--- config.mk ---
export PLATFORM = ihp-sg13g2
export DESIGN_NAME = id_exe_reg
export DESIGN_NICKNAME = d
export VERILOG_FILES = /design/src/rtl/id_exe_reg.sv
export SDC_FILE = /design/constraint.sdc
export NUM_CORES = 1
export LEC_CHECK = 0
export ABC_CLOCK_PERIOD_IN_PS = 4200
export BUFFER_PORTS_ARGS = -buffer_cell sg13g2_buf_4
export CAP_MARGIN = 5
export CORE_UTILIZATION = 45
export CTS_BUF_LIST = sg13g2_buf_4
export DETAILED_ROUTE_END_ITERATION = 10
export HOLD_SLACK_MARGIN = 0.06
export PLACE_DENSITY = 0.88
export SYNTH_ARGS = -nofsm -noshare
export SYNTH_HDL_FRONTEND = slang
export SYNTH_SLANG_ARGS = --single-unit
--- constraint.sdc ---
create_clock -name clk -period 4.2 [get_ports clk]
set_clock_uncertainty 0.1 [all_clocks]
set_input_delay 0.84 -clock clk [delete_from_list [all_inputs] [get_ports clk]]
set_output_delay 0.84 -clock clk [all_outputs]
set_load 0.05 [all_outputs]
--- src/rtl/id_exe_reg.sv ---
// ID/EXE pipeline register for the 5-stage ARM core.
// It captures the decoded operands and control bits from ID and presents them
// to EXE one cycle later. It supports:
//   - hold (freeze),
//   - NOP insertion for hazards (bubble),
//   - squash on a taken branch (flush).
// Two saturating debug counters record how often bubbles and flushes were
// inserted.
module id_exe_reg #(
  parameter int CNT_W = 16
) (
  input  logic              clk,
  input  logic              rst,
  input  logic              freeze,
  input  logic              bubble,
  input  logic              flush,
  input  logic [31:0]       pc_in,
  input  logic [31:0]       val_rn_in,
  input  logic [31:0]       val_rm_in,
  input  logic [11:0]       shift_operand_in,
  input  logic              imm_in,
  input  logic [23:0]       signed_imm_24_in,
  input  logic [3:0]        dest_in,
  input  logic [3:0]        src1_in,
  input  logic [3:0]        src2_in,
  input  logic [3:0]        exe_cmd_in,
  input  logic              mem_r_en_in,
  input  logic              mem_w_en_in,
  input  logic              wb_en_in,
  input  logic              b_in,
  input  logic              s_in,
  input  logic [3:0]        sr_in,
  output logic [31:0]       pc,
  output logic [31:0]       val_rn,
  output logic [31:0]       val_rm,
  output logic [11:0]       shift_operand,
  output logic              imm,
  output logic [23:0]       signed_imm_24,
  output logic [3:0]        dest,
  output logic [3:0]        src1,
  output logic [3:0]        src2,
  output logic [3:0]        exe_cmd,
  output logic              mem_r_en,
  output logic              mem_w_en,
  output logic              wb_en,
  output logic              b,
  output logic              s,
  output logic [3:0]        sr,
  output logic              load_store,
  output logic              valid,
  output logic [CNT_W-1:0]  bubble_cnt,
  output logic [CNT_W-1:0]  flush_cnt
);

  // Everything the stage carries, kept together so that a NOP is simply an
  // all-zero word.
  typedef struct packed {
    logic [31:0] pc;
    logic [31:0] val_rn;
    logic [31:0] val_rm;
    logic [11:0] shift_operand;
    logic        imm;
    logic [23:0] signed_imm_24;
    logic [3:0]  dest;
    logic [3:0]  src1;
    logic [3:0]  src2;
    logic [3:0]  exe_cmd;
    logic        mem_r_en;
    logic        mem_w_en;
    logic        wb_en;
    logic        b;
    logic        s;
    logic [3:0]  sr;
    logic        load_store;
    logic        valid;
  } stage_t;

  // Per-edge action after priority resolution (flush > freeze > bubble > load).
  typedef enum logic [1:0] {
    ACT_LOAD   = 2'd0,
    ACT_HOLD   = 2'd1,
    ACT_BUBBLE = 2'd2,
    ACT_FLUSH  = 2'd3
  } act_e;

  localparam int                STAGE_W = $bits(stage_t);
  localparam logic [CNT_W-1:0]  CNT_MAX = {CNT_W{1'b1}};
  localparam logic [CNT_W-1:0]  CNT_ONE = CNT_W'(1'b1);
  localparam logic [CNT_W-1:0]  CNT_ZERO = {CNT_W{1'b0}};

  // Increment that sticks at all-ones rather than wrapping.
  function automatic logic [CNT_W-1:0] sat_inc(input logic [CNT_W-1:0] v);
    logic [CNT_W-1:0] r;
    if (v == CNT_MAX) begin
      r = v;
    end else begin
      r = v + CNT_ONE;
    end
    return r;
  endfunction

  stage_t           stage_q;
  stage_t           stage_d;
  stage_t           id_s;
  act_e             act_s;
  logic [CNT_W-1:0] bubble_cnt_q;
  logic [CNT_W-1:0] bubble_cnt_d;
  logic [CNT_W-1:0] flush_cnt_q;
  logic [CNT_W-1:0] flush_cnt_d;

  // Gather the ID-stage inputs into one stage word.
  // load_store is derived here so that EXE's val2 generator gets a registered
  // select.
  always_comb begin
    id_s               = stage_t'({STAGE_W{1'b0}});
    id_s.pc            = pc_in;
    id_s.val_rn        = val_rn_in;
    id_s.val_rm        = val_rm_in;
    id_s.shift_operand = shift_operand_in;
    id_s.imm           = imm_in;
    id_s.signed_imm_24 = signed_imm_24_in;
    id_s.dest          = dest_in;
    id_s.src1          = src1_in;
    id_s.src2          = src2_in;
    id_s.exe_cmd       = exe_cmd_in;
    id_s.mem_r_en      = mem_r_en_in;
    id_s.mem_w_en      = mem_w_en_in;
    id_s.wb_en         = wb_en_in;
    id_s.b             = b_in;
    id_s.s             = s_in;
    id_s.sr            = sr_in;
    id_s.load_store    = mem_r_en_in | mem_w_en_in;
    id_s.valid         = 1'b1;
  end

  // Resolve the control inputs into a single action.
  // A flush wins even over a freeze, because the squashed instruction must not
  // survive the stall.
  always_comb begin
    if (flush) begin
      act_s = ACT_FLUSH;
    end else if (freeze) begin
      act_s = ACT_HOLD;
    end else if (bubble) begin
      act_s = ACT_BUBBLE;
    end else begin
      act_s = ACT_LOAD;
    end
  end

  // Next-state selection for the stage word and both event counters.
  always_comb begin
    stage_d      = stage_q;
    bubble_cnt_d = bubble_cnt_q;
    flush_cnt_d  = flush_cnt_q;
    case (act_s)
      ACT_FLUSH: begin
        stage_d     = stage_t'({STAGE_W{1'b0}});
        flush_cnt_d = sat_inc(flush_cnt_q);
      end
      ACT_HOLD: begin
        stage_d = stage_q;
      end
      ACT_BUBBLE: begin
        stage_d      = stage_t'({STAGE_W{1'b0}});
        bubble_cnt_d = sat_inc(bubble_cnt_q);
      end
      ACT_LOAD: begin
        stage_d = id_s;
      end
      default: begin
        stage_d = stage_t'({STAGE_W{1'b0}});
      end
    endcase
  end

  // Stage register and counters. Reset clears everything asynchronously.
  always_ff @(posedge clk or posedge rst) begin
    if (rst) begin
      stage_q      <= stage_t'({STAGE_W{1'b0}});
      bubble_cnt_q <= CNT_ZERO;
      flush_cnt_q  <= CNT_ZERO;
    end else begin
      stage_q      <= stage_d;
      bubble_cnt_q <= bubble_cnt_d;
      flush_cnt_q  <= flush_cnt_d;
    end
  end

  // Every output comes straight from a flop.
  // There is no input-to-output combinational path.
  assign pc            = stage_q.pc;
  assign val_rn        = stage_q.val_rn;
  assign val_rm        = stage_q.val_rm;
  assign shift_operand = stage_q.shift_operand;
  assign imm           = stage_q.imm;
  assign signed_imm_24 = stage_q.signed_imm_24;
  assign dest          = stage_q.dest;
  assign src1          = stage_q.src1;
  assign src2          = stage_q.src2;
  assign exe_cmd       = stage_q.exe_cmd;
  assign mem_r_en      = stage_q.mem_r_en;
  assign mem_w_en      = stage_q.mem_w_en;
  assign wb_en         = stage_q.wb_en;
  assign b             = stage_q.b;
  assign s             = stage_q.s;
  assign sr            = stage_q.sr;
  assign load_store    = stage_q.load_store;
  assign valid         = stage_q.valid;
  assign bubble_cnt    = bubble_cnt_q;
  assign flush_cnt     = flush_cnt_q;

endmodule

==> results of run 1 <==
-- where the power goes --
group / total, W / switching (W) / internal [W]
Clock: 0.000862 / 0.000434 / 0.000427
Combinational: 0.000612 / 0.000367 / 0.000245
Sequential: 0.00269 / 0.0000745 / 0.00262
Total: 0.00417 / 0.000876 / 0.00329
-- state kept, by name, summed over array words and instances, names as in the netlist, 4 cells and up --
signal / flops
pc: 32
val_rm: 32
val_rn: 32
signed_imm_24: 24
bubble_cnt: 16
flush_cnt: 16
shift_operand: 12
dest: 4
exe_cmd: 4
sr: 4
src1: 4
src2: 4
-- cells in the mapped netlist (2+ instances only) --
| cell type | count |
|---|---|
| dfrbpq_1 | 192 |
| inv_1 | 171 |
| a22oi_1 | 159 |
| buf_1 | 40 |
| a21oi_1 | 12 |
| nand2_1 | 11 |
| nand3_1 | 11 |
| nor2_1 | 11 |
| nand4_1 | 9 |
| nor3_1 | 9 |
| xnor2_1 | 8 |
| and2_1 | 7 |
| xor2_1 | 6 |
| mux2_1 | 5 |
| nor4_1 | 5 |
| o21ai_1 | 5 |
| a21o_1 | 3 |
| buf_2 | 3 |
| and4_1 | 2 |
| buf_8 | 2 |
| nor2b_1 | 2 |
-- stage by stage --
stage	hold slack, ps	setup slack (ps)
6_report	199	2090
5_1_grt	219	1910
4_1_cts	204	2030
3_5_place_dp	177	1620
3_3_place_gp	176	1780
2_1_floorplan	306	1400
-- final timing paths --
check	cells after the start	slack, ps	end
hold reg to reg	1	200	bubble_cnt[12]
max in group asynchronous	6	2310	shift_operand[7]
setup reg to reg	4	2710	flush_cnt[14]
min in group asynchronous	2	600	wb_en
setup / recovery	8	2090	pc[28]
hold / removal	1	200	bubble_cnt[12]
-- kinds of logic (layout without fill, tap and decap cells) --
logic type                count (synthesis)  in the layout
muxes                                     5              5
AOI/OAI and AO/OA                       179            179
xor gates and xnor gates                 14             14
buffers and inverters                   217            658
DFF                                     192            192
and+or+nand+nor                          73             73
-- layer usage --
metal,GRT usage (%),up-vias
Metal5,0,-
Metal4,0.100,4
Metal3,18.8,230
Metal2,27.9,3237
Metal1,-,3329
-- cell type report --
| class | instances | area, um2 | area share (%) |
|---|---|---|---|
| Sequential cell | 192 | 9410 | 47.7 |
| Timing Repair Buffer | 438 | 5760 | 29.2 |
| Multi-Input combinational cell | 271 | 2900 | 14.7 |
| Inverter | 171 | 933 | 4.73 |
| Clock buffer | 49 | 711 | 3.61 |
==> flow_summary.yaml, run 1 <==
detailed_routing:
  vias_per_cell: 6.07
  drtPass1Iterations: 5
  drcViolationCount: 0
  maxUsedRoutingLayer: "Metal5"
  wl_metal2_mm: 18.8
  dr_wl_metal4_mm: 1.23
  wl_metal3_mm: 17.9
  vias: 6800
  antenna_left: 0
  drt-initial-drc-count: 453
  wl_per_cell_um: 33.8
  drt_wl_total_mm: 37.9
synthesis:
  synth_top_area_share_pct: 69.1
  post-synth-top-area-cell: "dfrbpq_1"
  synthTopCellsByArea: "dfrbpq_1, a22oi_1, inv_1"
  ys_warn_count: 1
  synth_flop_cell: "dfrbpq_1"
  synth_cell_types: 28
  syn_inst: 680
  synth_compound_area_share_pct: 14.1
  synth_mux_area_share_pct: 0.667
  yosysSeqAreaShare_pct: 69.1
  syn_area_um2: 13600
  synth_fp_nets: 843
  synth_comb_area_leader: "compound AO/OA/AOI/OAI gates"
  ys_ff_latch: 192
  avgSynthCellArea_um2: 20.0
  synth-xor-area-share_pct: 1.49
  synth-simple-area-share_pct: 5.03
worst_setup_path:
  required_ps: 4370
  path_buf_inv: 6
  crit_start: "flush"
  cp_common_cell: "buf_1"
  path_cells: "buf_4, nor3_1, buf_4, buf_1, buf_1, buf_1, a22oi_1, inv_1"
  cp_top_family: "buffers and inverters"
  reg2reg_from: "flush_cnt[0]"
  crit_fanout: 7
  path_class: "input pin to flop"
  critPathSlowestCell: "nor3_1"
  cp-start-kind: "input pin"
  arrival_ps: 2290
  endpoint_kind: "flop"
  max_stage_delay_ps: 440
timing:
  worstMarginPinSlew_ps: 542
  rsz0062_at_grt: "false"
  slew_viol_final: 0
  setup-violations-final: 0
  drv_fanout: 1
  fin_tns_setup_ps: 0
  max_slew_margin_pct: 78.4
  period_share_pct: 50.3
  hold_violations: 0
  fin_crit_ps: 2110
  fmax_ghz: 0.473
die:
  initial_core_util_pct: 46.2
  die_h_um: 209
  die_w_um: 209
  fp-row-count: 45
  core_um2: 29500
  io_pins: 355
  taps: 0
  fp.dieArea_um2: 43700
global_route:
  grt_antenna_before_repair: 0
  grt_pass1_wl_mm: 56.7
  grt_max_degree: 17
  grt_pass1_vias: 7011
  gr-usage-all-layers_pct: 11.4
  grt_overflow_total: 0
cells_and_area:
  fill_cells: 1285
  diodes: 0
  final_area_um2: 19700
  finalNonFillerCells: 1121
  drive_gt1_share_pct: 36.6
  finalNetCount: 1286
  final_common_cell: "buf_4"
  syn_to_final_growth_pct: 44.7
  final_cell_mix: "buf_4, dfrbpq_1, inv_1"
  final_core_util_pct: 66.9
clock_network:
  cts_made_buffers: 49
  cts_tree: "done"
  cts_setup_buffers: 0
  cts_resized: 0
  cts_sinks: 192
  clk_latency_ps: 390
  cts_hold_buf: 0
  cts_root_buf: "buf_4"
  clk_path_buf_depth: 3
  clk_pin_slew_worst_paths_ps: 40
  htreeDepth: 5
placed_design:
  dp_hpwl_mm: 29.8
  dpl_cell_area_um2: 19000
  gp_congestion: 0.625
  placedCellCount: 1072
  port_buffers: 354
outcome:
  status: "complete, but fails checks"
  violations: "max-fanout violations"
power_and_ir_drop:
  fin_total_pwr_w: 0.00417
  power_leakage_nw: 794
  power_density_nw_per_um2: 211
  peakVddDrop_v: 0.00800
flow_run:
  cap_violations: 0
hold_path:
  hp-class: "flop to flop"
  min_from: "bubble_cnt[12]"
No activity file was read; power rests on OpenSTA's default activity.
==> run 2, diff against run 1 <==
==> config.mk (replaced) <==
export PLATFORM = ihp-sg13g2
export DESIGN_NAME = id_exe_reg
export DESIGN_NICKNAME = d
export VERILOG_FILES = /design/src/rtl/id_exe_reg.sv
export SDC_FILE = /design/constraint.sdc
export NUM_CORES = 1
export LEC_CHECK = 0
export ABC_AREA = 1
export ABC_CLOCK_PERIOD_IN_PS = 2000
export BUFFER_PORTS_ARGS = -buffer_cell sg13g2_buf_4
export CAP_MARGIN = 5
export CORE_UTILIZATION = 50
export CTS_BUF_LIST = sg13g2_buf_4
export DETAILED_ROUTE_END_ITERATION = 10
export HOLD_SLACK_MARGIN = 0.06
export PLACE_DENSITY = 0.91
export SYNTH_ARGS = -nofsm -noshare
export SYNTH_HDL_FRONTEND = slang
export SYNTH_SLANG_ARGS = --single-unit
==> constraint.sdc (replaced) <==
create_clock -name clk -period 2 [get_ports clk]
set_clock_uncertainty 0.1 [all_clocks]
set_input_delay 0.4 -clock clk [delete_from_list [all_inputs] [get_ports clk]]
set_output_delay 0.4 -clock clk [all_outputs]
set_load 0.05 [all_outputs]
==> run 2 against run 1 <==
The flow still finishes with violations (max-fanout violations). Die area fell by 2.0%. First-iteration DRC count rose by 45%. Critical path depth rose by 3. Largest cell class unchanged. Highest routed layer unchanged.
==> flow_summary.yaml, run 2 <==
outcome:
  status: "complete, but fails checks"
  violations: "max-fanout violations"
timing:
  hold_ws_ps: 79.7
  setup-violations-final: 0
  worstMarginPinSlew_ps: 276
  fmax_ghz: 0.533
  fin_crit_ps: 1880
  hold_violations: 0
  drv_fanout: 1
  fin_tns_setup_ps: 0
  slew_viol_final: 0
  max_slew_margin_pct: 89.0
  period_share_pct: 93.8
cells_and_area:
  fill_cells: 987
  drive_gt1_share_pct: 30.5
  final_core_util_pct: 78.6
  syn_to_final_growth_pct: 55.2
  final_cell_mix: "buf_4, dfrbpq_1, nand2_1"
  final_common_cell: "buf_4"
  finalNetCount: 1627
  diodes: 0
worst_setup_path:
  arrival_ps: 2030
  required_ps: 2160
  crit_fanout: 8
  path_class: "flop to flop"
  cp-start-kind: "flop"
  endpoint_kind: "flop"
clock_network:
  cts_tree: "done"
  clk_path_buf_depth: 3
  clk_pin_slew_worst_paths_ps: 60
  cts_made_buffers: 49
  cts_sinks: 192
  clk_latency_ps: 390
  cts_root_buf: "buf_4"
  htreeDepth: 5
global_route:
  grt_max_degree: 17
  gr-usage-all-layers_pct: 12.4
  grt_overflow_total: 0
  grt_pass1_vias: 7810
  grt_pass1_wl_mm: 59.6
  grt_antenna_before_repair: 0
synthesis:
  synth_cell_types: 20
  post-synth-top-area-cell: "dfrbpq_1"
  synth_common_cells: "dfrbpq_1, nand2_1, inv_1, o21ai_1, buf_1"
  syn_area_um2: 14800
  ys_warn_count: 1
  synth_top_area_share_pct: 63.7
  synth.most_common_cell: "dfrbpq_1"
  synthTopCellsByArea: "dfrbpq_1, o21ai_1, nand2_1"
  ys_ff_latch: 192
  yosysSeqAreaShare_pct: 63.7
  avgSynthCellArea_um2: 16.8
  syn_inst: 877
  synth_fp_nets: 1040
  synth_flop_cell: "dfrbpq_1"
detailed_routing:
  drtPass1Iterations: 5
  antenna_left: 0
  vias: 8654
  drcViolationCount: 0
  wl_per_cell_um: 31.9
  vias_per_cell: 5.92
  drt_wl_total_mm: 46.6
  drt-initial-drc-count: 656
hold_path:
  hp-class: "input pin to flop"
die:
  die_h_um: 207
  taps: 0
  die_w_um: 207
  core_um2: 29100
  initial_core_util_pct: 50.7
  fp.dieArea_um2: 42800
  fp-row-count: 45
  io_pins: 355
placed_design:
  port_buffers: 354
  dp_hpwl_mm: 31.1
  gp_congestion: 0.580
flow_run:
  cap_violations: 0
power_and_ir_drop:
  peakVddDrop_v: 0.00634
  power_density_nw_per_um2: 379
  power_leakage_nw: 641
[run 2: changes by cell type in the layout (fill, tap and decap cells not counted), moves of 6 or more]
| cell | change |
|---|---|
| inv_1 | +9 |
| nand3_1 | +12 |
| nand2_2 | +24 |
| nand2_1 | +176 |
| and2_1 | -7 |
| nand4_1 | -7 |
| buf_1 | +27 |
| dlygate4sd3_1 | +105 |
| o21ai_1 | +169 |
| a21oi_1 | -7 |
| a22oi_1 | -159 |
| xnor2_1 | +6 |
| buf_2 | +6 |
[run 2: power breakdown]
part / internal (W) / total [W] / switching, W
registers: 0.00542 / 0.00553 / 0.000115
logic: 0.000580 / 0.00131 / 0.000735
clock network: 0.000898 / 0.00183 / 0.000930
[run 2: critical path, stage by stage (launching register included)]
cell,delay [ps]
dfrbpq_1,240
nand2_2,90
nor3_2,140
nand4_1,220
nor3_2,180
nand3_1,140
nor3_2,130
nand2b_1,110
nand2_2,100
buf_1,150
nand2_1,80
o21ai_1,50
[run 2: path summary, 6_finish.rpt]
kind / startpoint / to / slack, ps / depth (start not counted)
max: bubble_cnt[0] / bubble_cnt[4] / 120 / 11
min in group asynchronous: rst / val_rm[13] / 300 / 3
max in group asynchronous: rst / val_rm[7] / 1070 / 5
min reg2reg: s / s / 200 / 2
max reg2reg: bubble_cnt[0] / bubble_cnt[4] / 120 / 11
min: pc_in[26] / pc[26] / 80 / 3
[run 2: final cells by class]
class | instances | area [um2] | share of cell area [%]
flip-flops and latches | 192 | 9410 | 41.0
inverters | 180 | 985 | 4.30
clock buffers | 49 | 711 | 3.10
multi-input cells | 462 | 4030 | 17.6
repair buffers | 579 | 7790 | 34.0
[run 2: metrics by stage]
stage	cell area, um2	cells	power, W	setup slack (ps)
after floorplan	14800	877	0.00617	58.8
after global placement	20400	1302	0.00670	247
after detailed placement	20400	1302	0.00673	145
after CTS	21900	1394	0.00851	126
after global routing	22900	1462	0.00890	-7.36
final	22900	1462	0.00867	123
[run 2: timing repair]
action / CTS / global route
hold buffers: 43 / 62
hold endpoints to repair: 43 / 62
setup endpoints to repair: 0 / 17
setup buffers: 0 / 6
gates resized for setup: 0 / 1
[run 2: cell families (layout without fill, tap and decap cells)]
logic type                after synthesis  count (layout)  share of synthesized area, %
xor gates and xnor gates               18              18                          1.77
DFF                                   192             192                          63.7
buffers and inverters                 223             808                          9.07
AOI/OAI and AO/OA                     180             180                          11.1
and+or+nand+nor                       264             264                          14.4
[run 2: layer usage]
layer / share of wire, % / wire length [um] / vias up / GRT usage, %
Metal5: 0.18 / 84 / - / 0
Metal4: 7.0 / 3260 / 8 / 0.614
Metal3: 39 / 18300 / 445 / 17.9
Metal2: 54 / 25000 / 4168 / 32.6
Metal1: - / - / 4033 / -
==> run 3, diff against run 2 <==
==> config.mk (replaced) <==
export PLATFORM = ihp-sg13g2
export DESIGN_NAME = id_exe_reg
export DESIGN_NICKNAME = d
export VERILOG_FILES = /design/src/rtl/id_exe_reg.sv
export SDC_FILE = /design/constraint.sdc
export NUM_CORES = 1
export LEC_CHECK = 0
export ABC_CLOCK_PERIOD_IN_PS = 2000
export BUFFER_PORTS_ARGS = -buffer_cell sg13g2_buf_4
export CAP_MARGIN = 5
export CORE_UTILIZATION = 35
export CTS_BUF_LIST = sg13g2_buf_4
export DETAILED_ROUTE_END_ITERATION = 10
export HOLD_SLACK_MARGIN = 0.06
export PLACE_DENSITY = 0.71
export SYNTH_ARGS = -nofsm -noshare
export SYNTH_HDL_FRONTEND = slang
export SYNTH_SLANG_ARGS = --single-unit
==> run 3 against run 2 <==
The run still ends with max-fanout violations unresolved. Cell area shrank 9.4%. Hold slack gained 15 ps. Setup slack gained 480 ps. Core utilization shrank 24 points. Clock power shrank 3%. First-iteration DRC count shrank 59%. Critical path type unchanged. Largest cell class unchanged. Highest routed layer unchanged.
==> flow_summary.yaml, run 3 (same netlist as run 1, synthesis figures left out) <==
worst_setup_path:
  cp.depth: 5
  path_class: "flop to flop"
  cp-start-kind: "flop"
  endpoint_kind: "flop"
  required_ps: 2160
  max_stage_delay_ps: 240
  path_cells: "and4_1, nand4_1, buf_1, nor4_1, xor2_1"
  cp_top_family: "simple AND/OR/NAND/NOR gates"
  critPathSlowestCell: "nor4_1"
  path_buf_inv: 1
  reg2reg_depth: 5
  arrival_ps: 1560
  crit_fanout: 7
die:
  core_um2: 37900
  io_pins: 355
  initial_core_util_pct: 35.9
  fp-row-count: 51
  die_h_um: 232
  fp.dieArea_um2: 53900
  taps: 0
  die_w_um: 232
power_and_ir_drop:
  intPower_w: 0.00698
  swShare_pct: 20.6
  peakVddDrop_v: 0.00669
  power_leakage_nw: 1250
  switching_power_w: 0.00181
  power_density_nw_per_um2: 423
  pwr-share-comb_pct: 15.5
  clock_power_share_pct: 20.3
  p_seq_share_pct: 64.3
cells_and_area:
  diodes: 0
  final_cell_mix: "buf_4, dfrbpq_1, inv_1"
  finalNonFillerCells: 1191
  syn_to_final_growth_pct: 52.5
  drive_gt1_share_pct: 35.9
  fill_cells: 2018
  final_core_util_pct: 54.7
  seqCellArea_um2: 9410
  final_area_um2: 20800
  multi_input_area_um2: 2900
  final_common_cell: "buf_4"
  finalNetCount: 1356
timing:
  drv_fanout: 1
  worstMarginPinSlew_ps: 342
  fin_crit_ps: 1390
  setup-violations-final: 0
  slew_viol_final: 0
  fin_tns_setup_ps: 0
  hold_ws_ps: 94.2
  rsz0062_at_grt: "false"
  max_slew_margin_pct: 86.4
  period_share_pct: 69.7
  fmax_ghz: 0.717
  hold_violations: 0
detailed_routing:
  drt_wl_total_mm: 36.8
  drtPass1Iterations: 4
  vias_per_cell: 5.63
  antenna_left: 0
  vias: 6702
  drcViolationCount: 0
  wl_per_cell_um: 30.9
  drt-initial-drc-count: 272
placed_design:
  placedCellCount: 1092
  port_buffers: 354
  dpl_cell_area_um2: 19200
  dp_hpwl_mm: 29.5
  gp_congestion: 0.593
clock_network:
  cts_tree: "done"
  cts_root_buf: "buf_4"
  clk_path_buf_depth: 3
  cts_resized: 0
  clk_pin_slew_worst_paths_ps: 50
  cts_sinks: 192
  htreeDepth: 5
  cts_made_buffers: 49
  clk_latency_ps: 390
global_route:
  grt_pass1_vias: 6885
  grt_max_degree: 17
  gr-usage-all-layers_pct: 8.55
  grt_overflow_total: 0
  grt_pass1_wl_mm: 52.6
  grt_antenna_before_repair: 0
hold_path:
  min_path_cells: 3
  hp-class: "input pin to flop"
flow_run:
  cap_violations: 0
outcome:
  status: "complete, but fails checks"
  violations: "max-fanout violations"
[run 3: cell types whose count changed in the layout (fill, tap and decap cells not counted), sizes merged, moves of 7 or more]
| cell | change |
|---|---|
| dlygate4sd3 | -55 |
| inv | -9 |
| and2 | +7 |
| nand4 | +7 |
| o21ai | -169 |
| buf | -16 |
| a21oi | +7 |
| nand2 | -200 |
| a22oi | +159 |
| nand3 | -12 |
[run 3: area by class of cell]
cell class,instances,share of cell area [%]
clock buffer,49,3.42
inverter,171,4.51
multi-input combinational,271,14.0
sequential,192,45.3
timing repair buffer,508,32.8
[run 3: worst min-delay path, delay by kind of cell]
| kind | cells | cell delay [ps] |
|---|---|---|
| AO/OA/AOI/OAI | 1 | 70 |
| buffers and inverters | 2 | 90 |
[run 3: power groups by stage]
stage          Sequential, W  Combinational, W  Clock [W]
2_1_floorplan        0.00609          0.000273          0
3_3_place_gp         0.00571           0.00128          0
3_5_place_dp         0.00571           0.00130          0
4_1_cts              0.00564           0.00130    0.00183
5_1_grt              0.00566           0.00143    0.00198
6_report             0.00564           0.00136    0.00178
[run 3: path summary, 6_finish.rpt]
kind | startpoint | end | slack (ps)
max | bubble_cnt[4] | bubble_cnt[12] | 610
max in group asynchronous | rst | signed_imm_24[19] | 1070
min in group asynchronous | rst | load_store | 150
max reg2reg | bubble_cnt[4] | bubble_cnt[12] | 610
min | shift_operand_in[10] | shift_operand[10] | 90
min reg2reg | load_store | load_store | 190
[run 3: layer usage]
layer | up-vias | wire length, um | track usage (%)
Metal3 | 91 | 17300 | 14.6
Metal2 | 3138 | 19000 | 20.1
Metal4 | 8 | 489 | 0
Metal1 | 3465 | - | -
Metal5 | - | 20 | 0
[run 3: metrics by stage]
step,worst slack [ps],power [W]
3_5_place_dp,329,0.00701
3_3_place_gp,388,0.00699
2_1_floorplan,450,0.00636
6_report,605,0.00878
5_1_grt,490,0.00908
4_1_cts,633,0.00877
[run 3: repair_timing]
action                                 in CTS  in global routing
setup buffers                               0                  0
hold buffers                                0                 50
setup endpoints to repair                   0                  0
endpoints found under the hold margin       0                 50
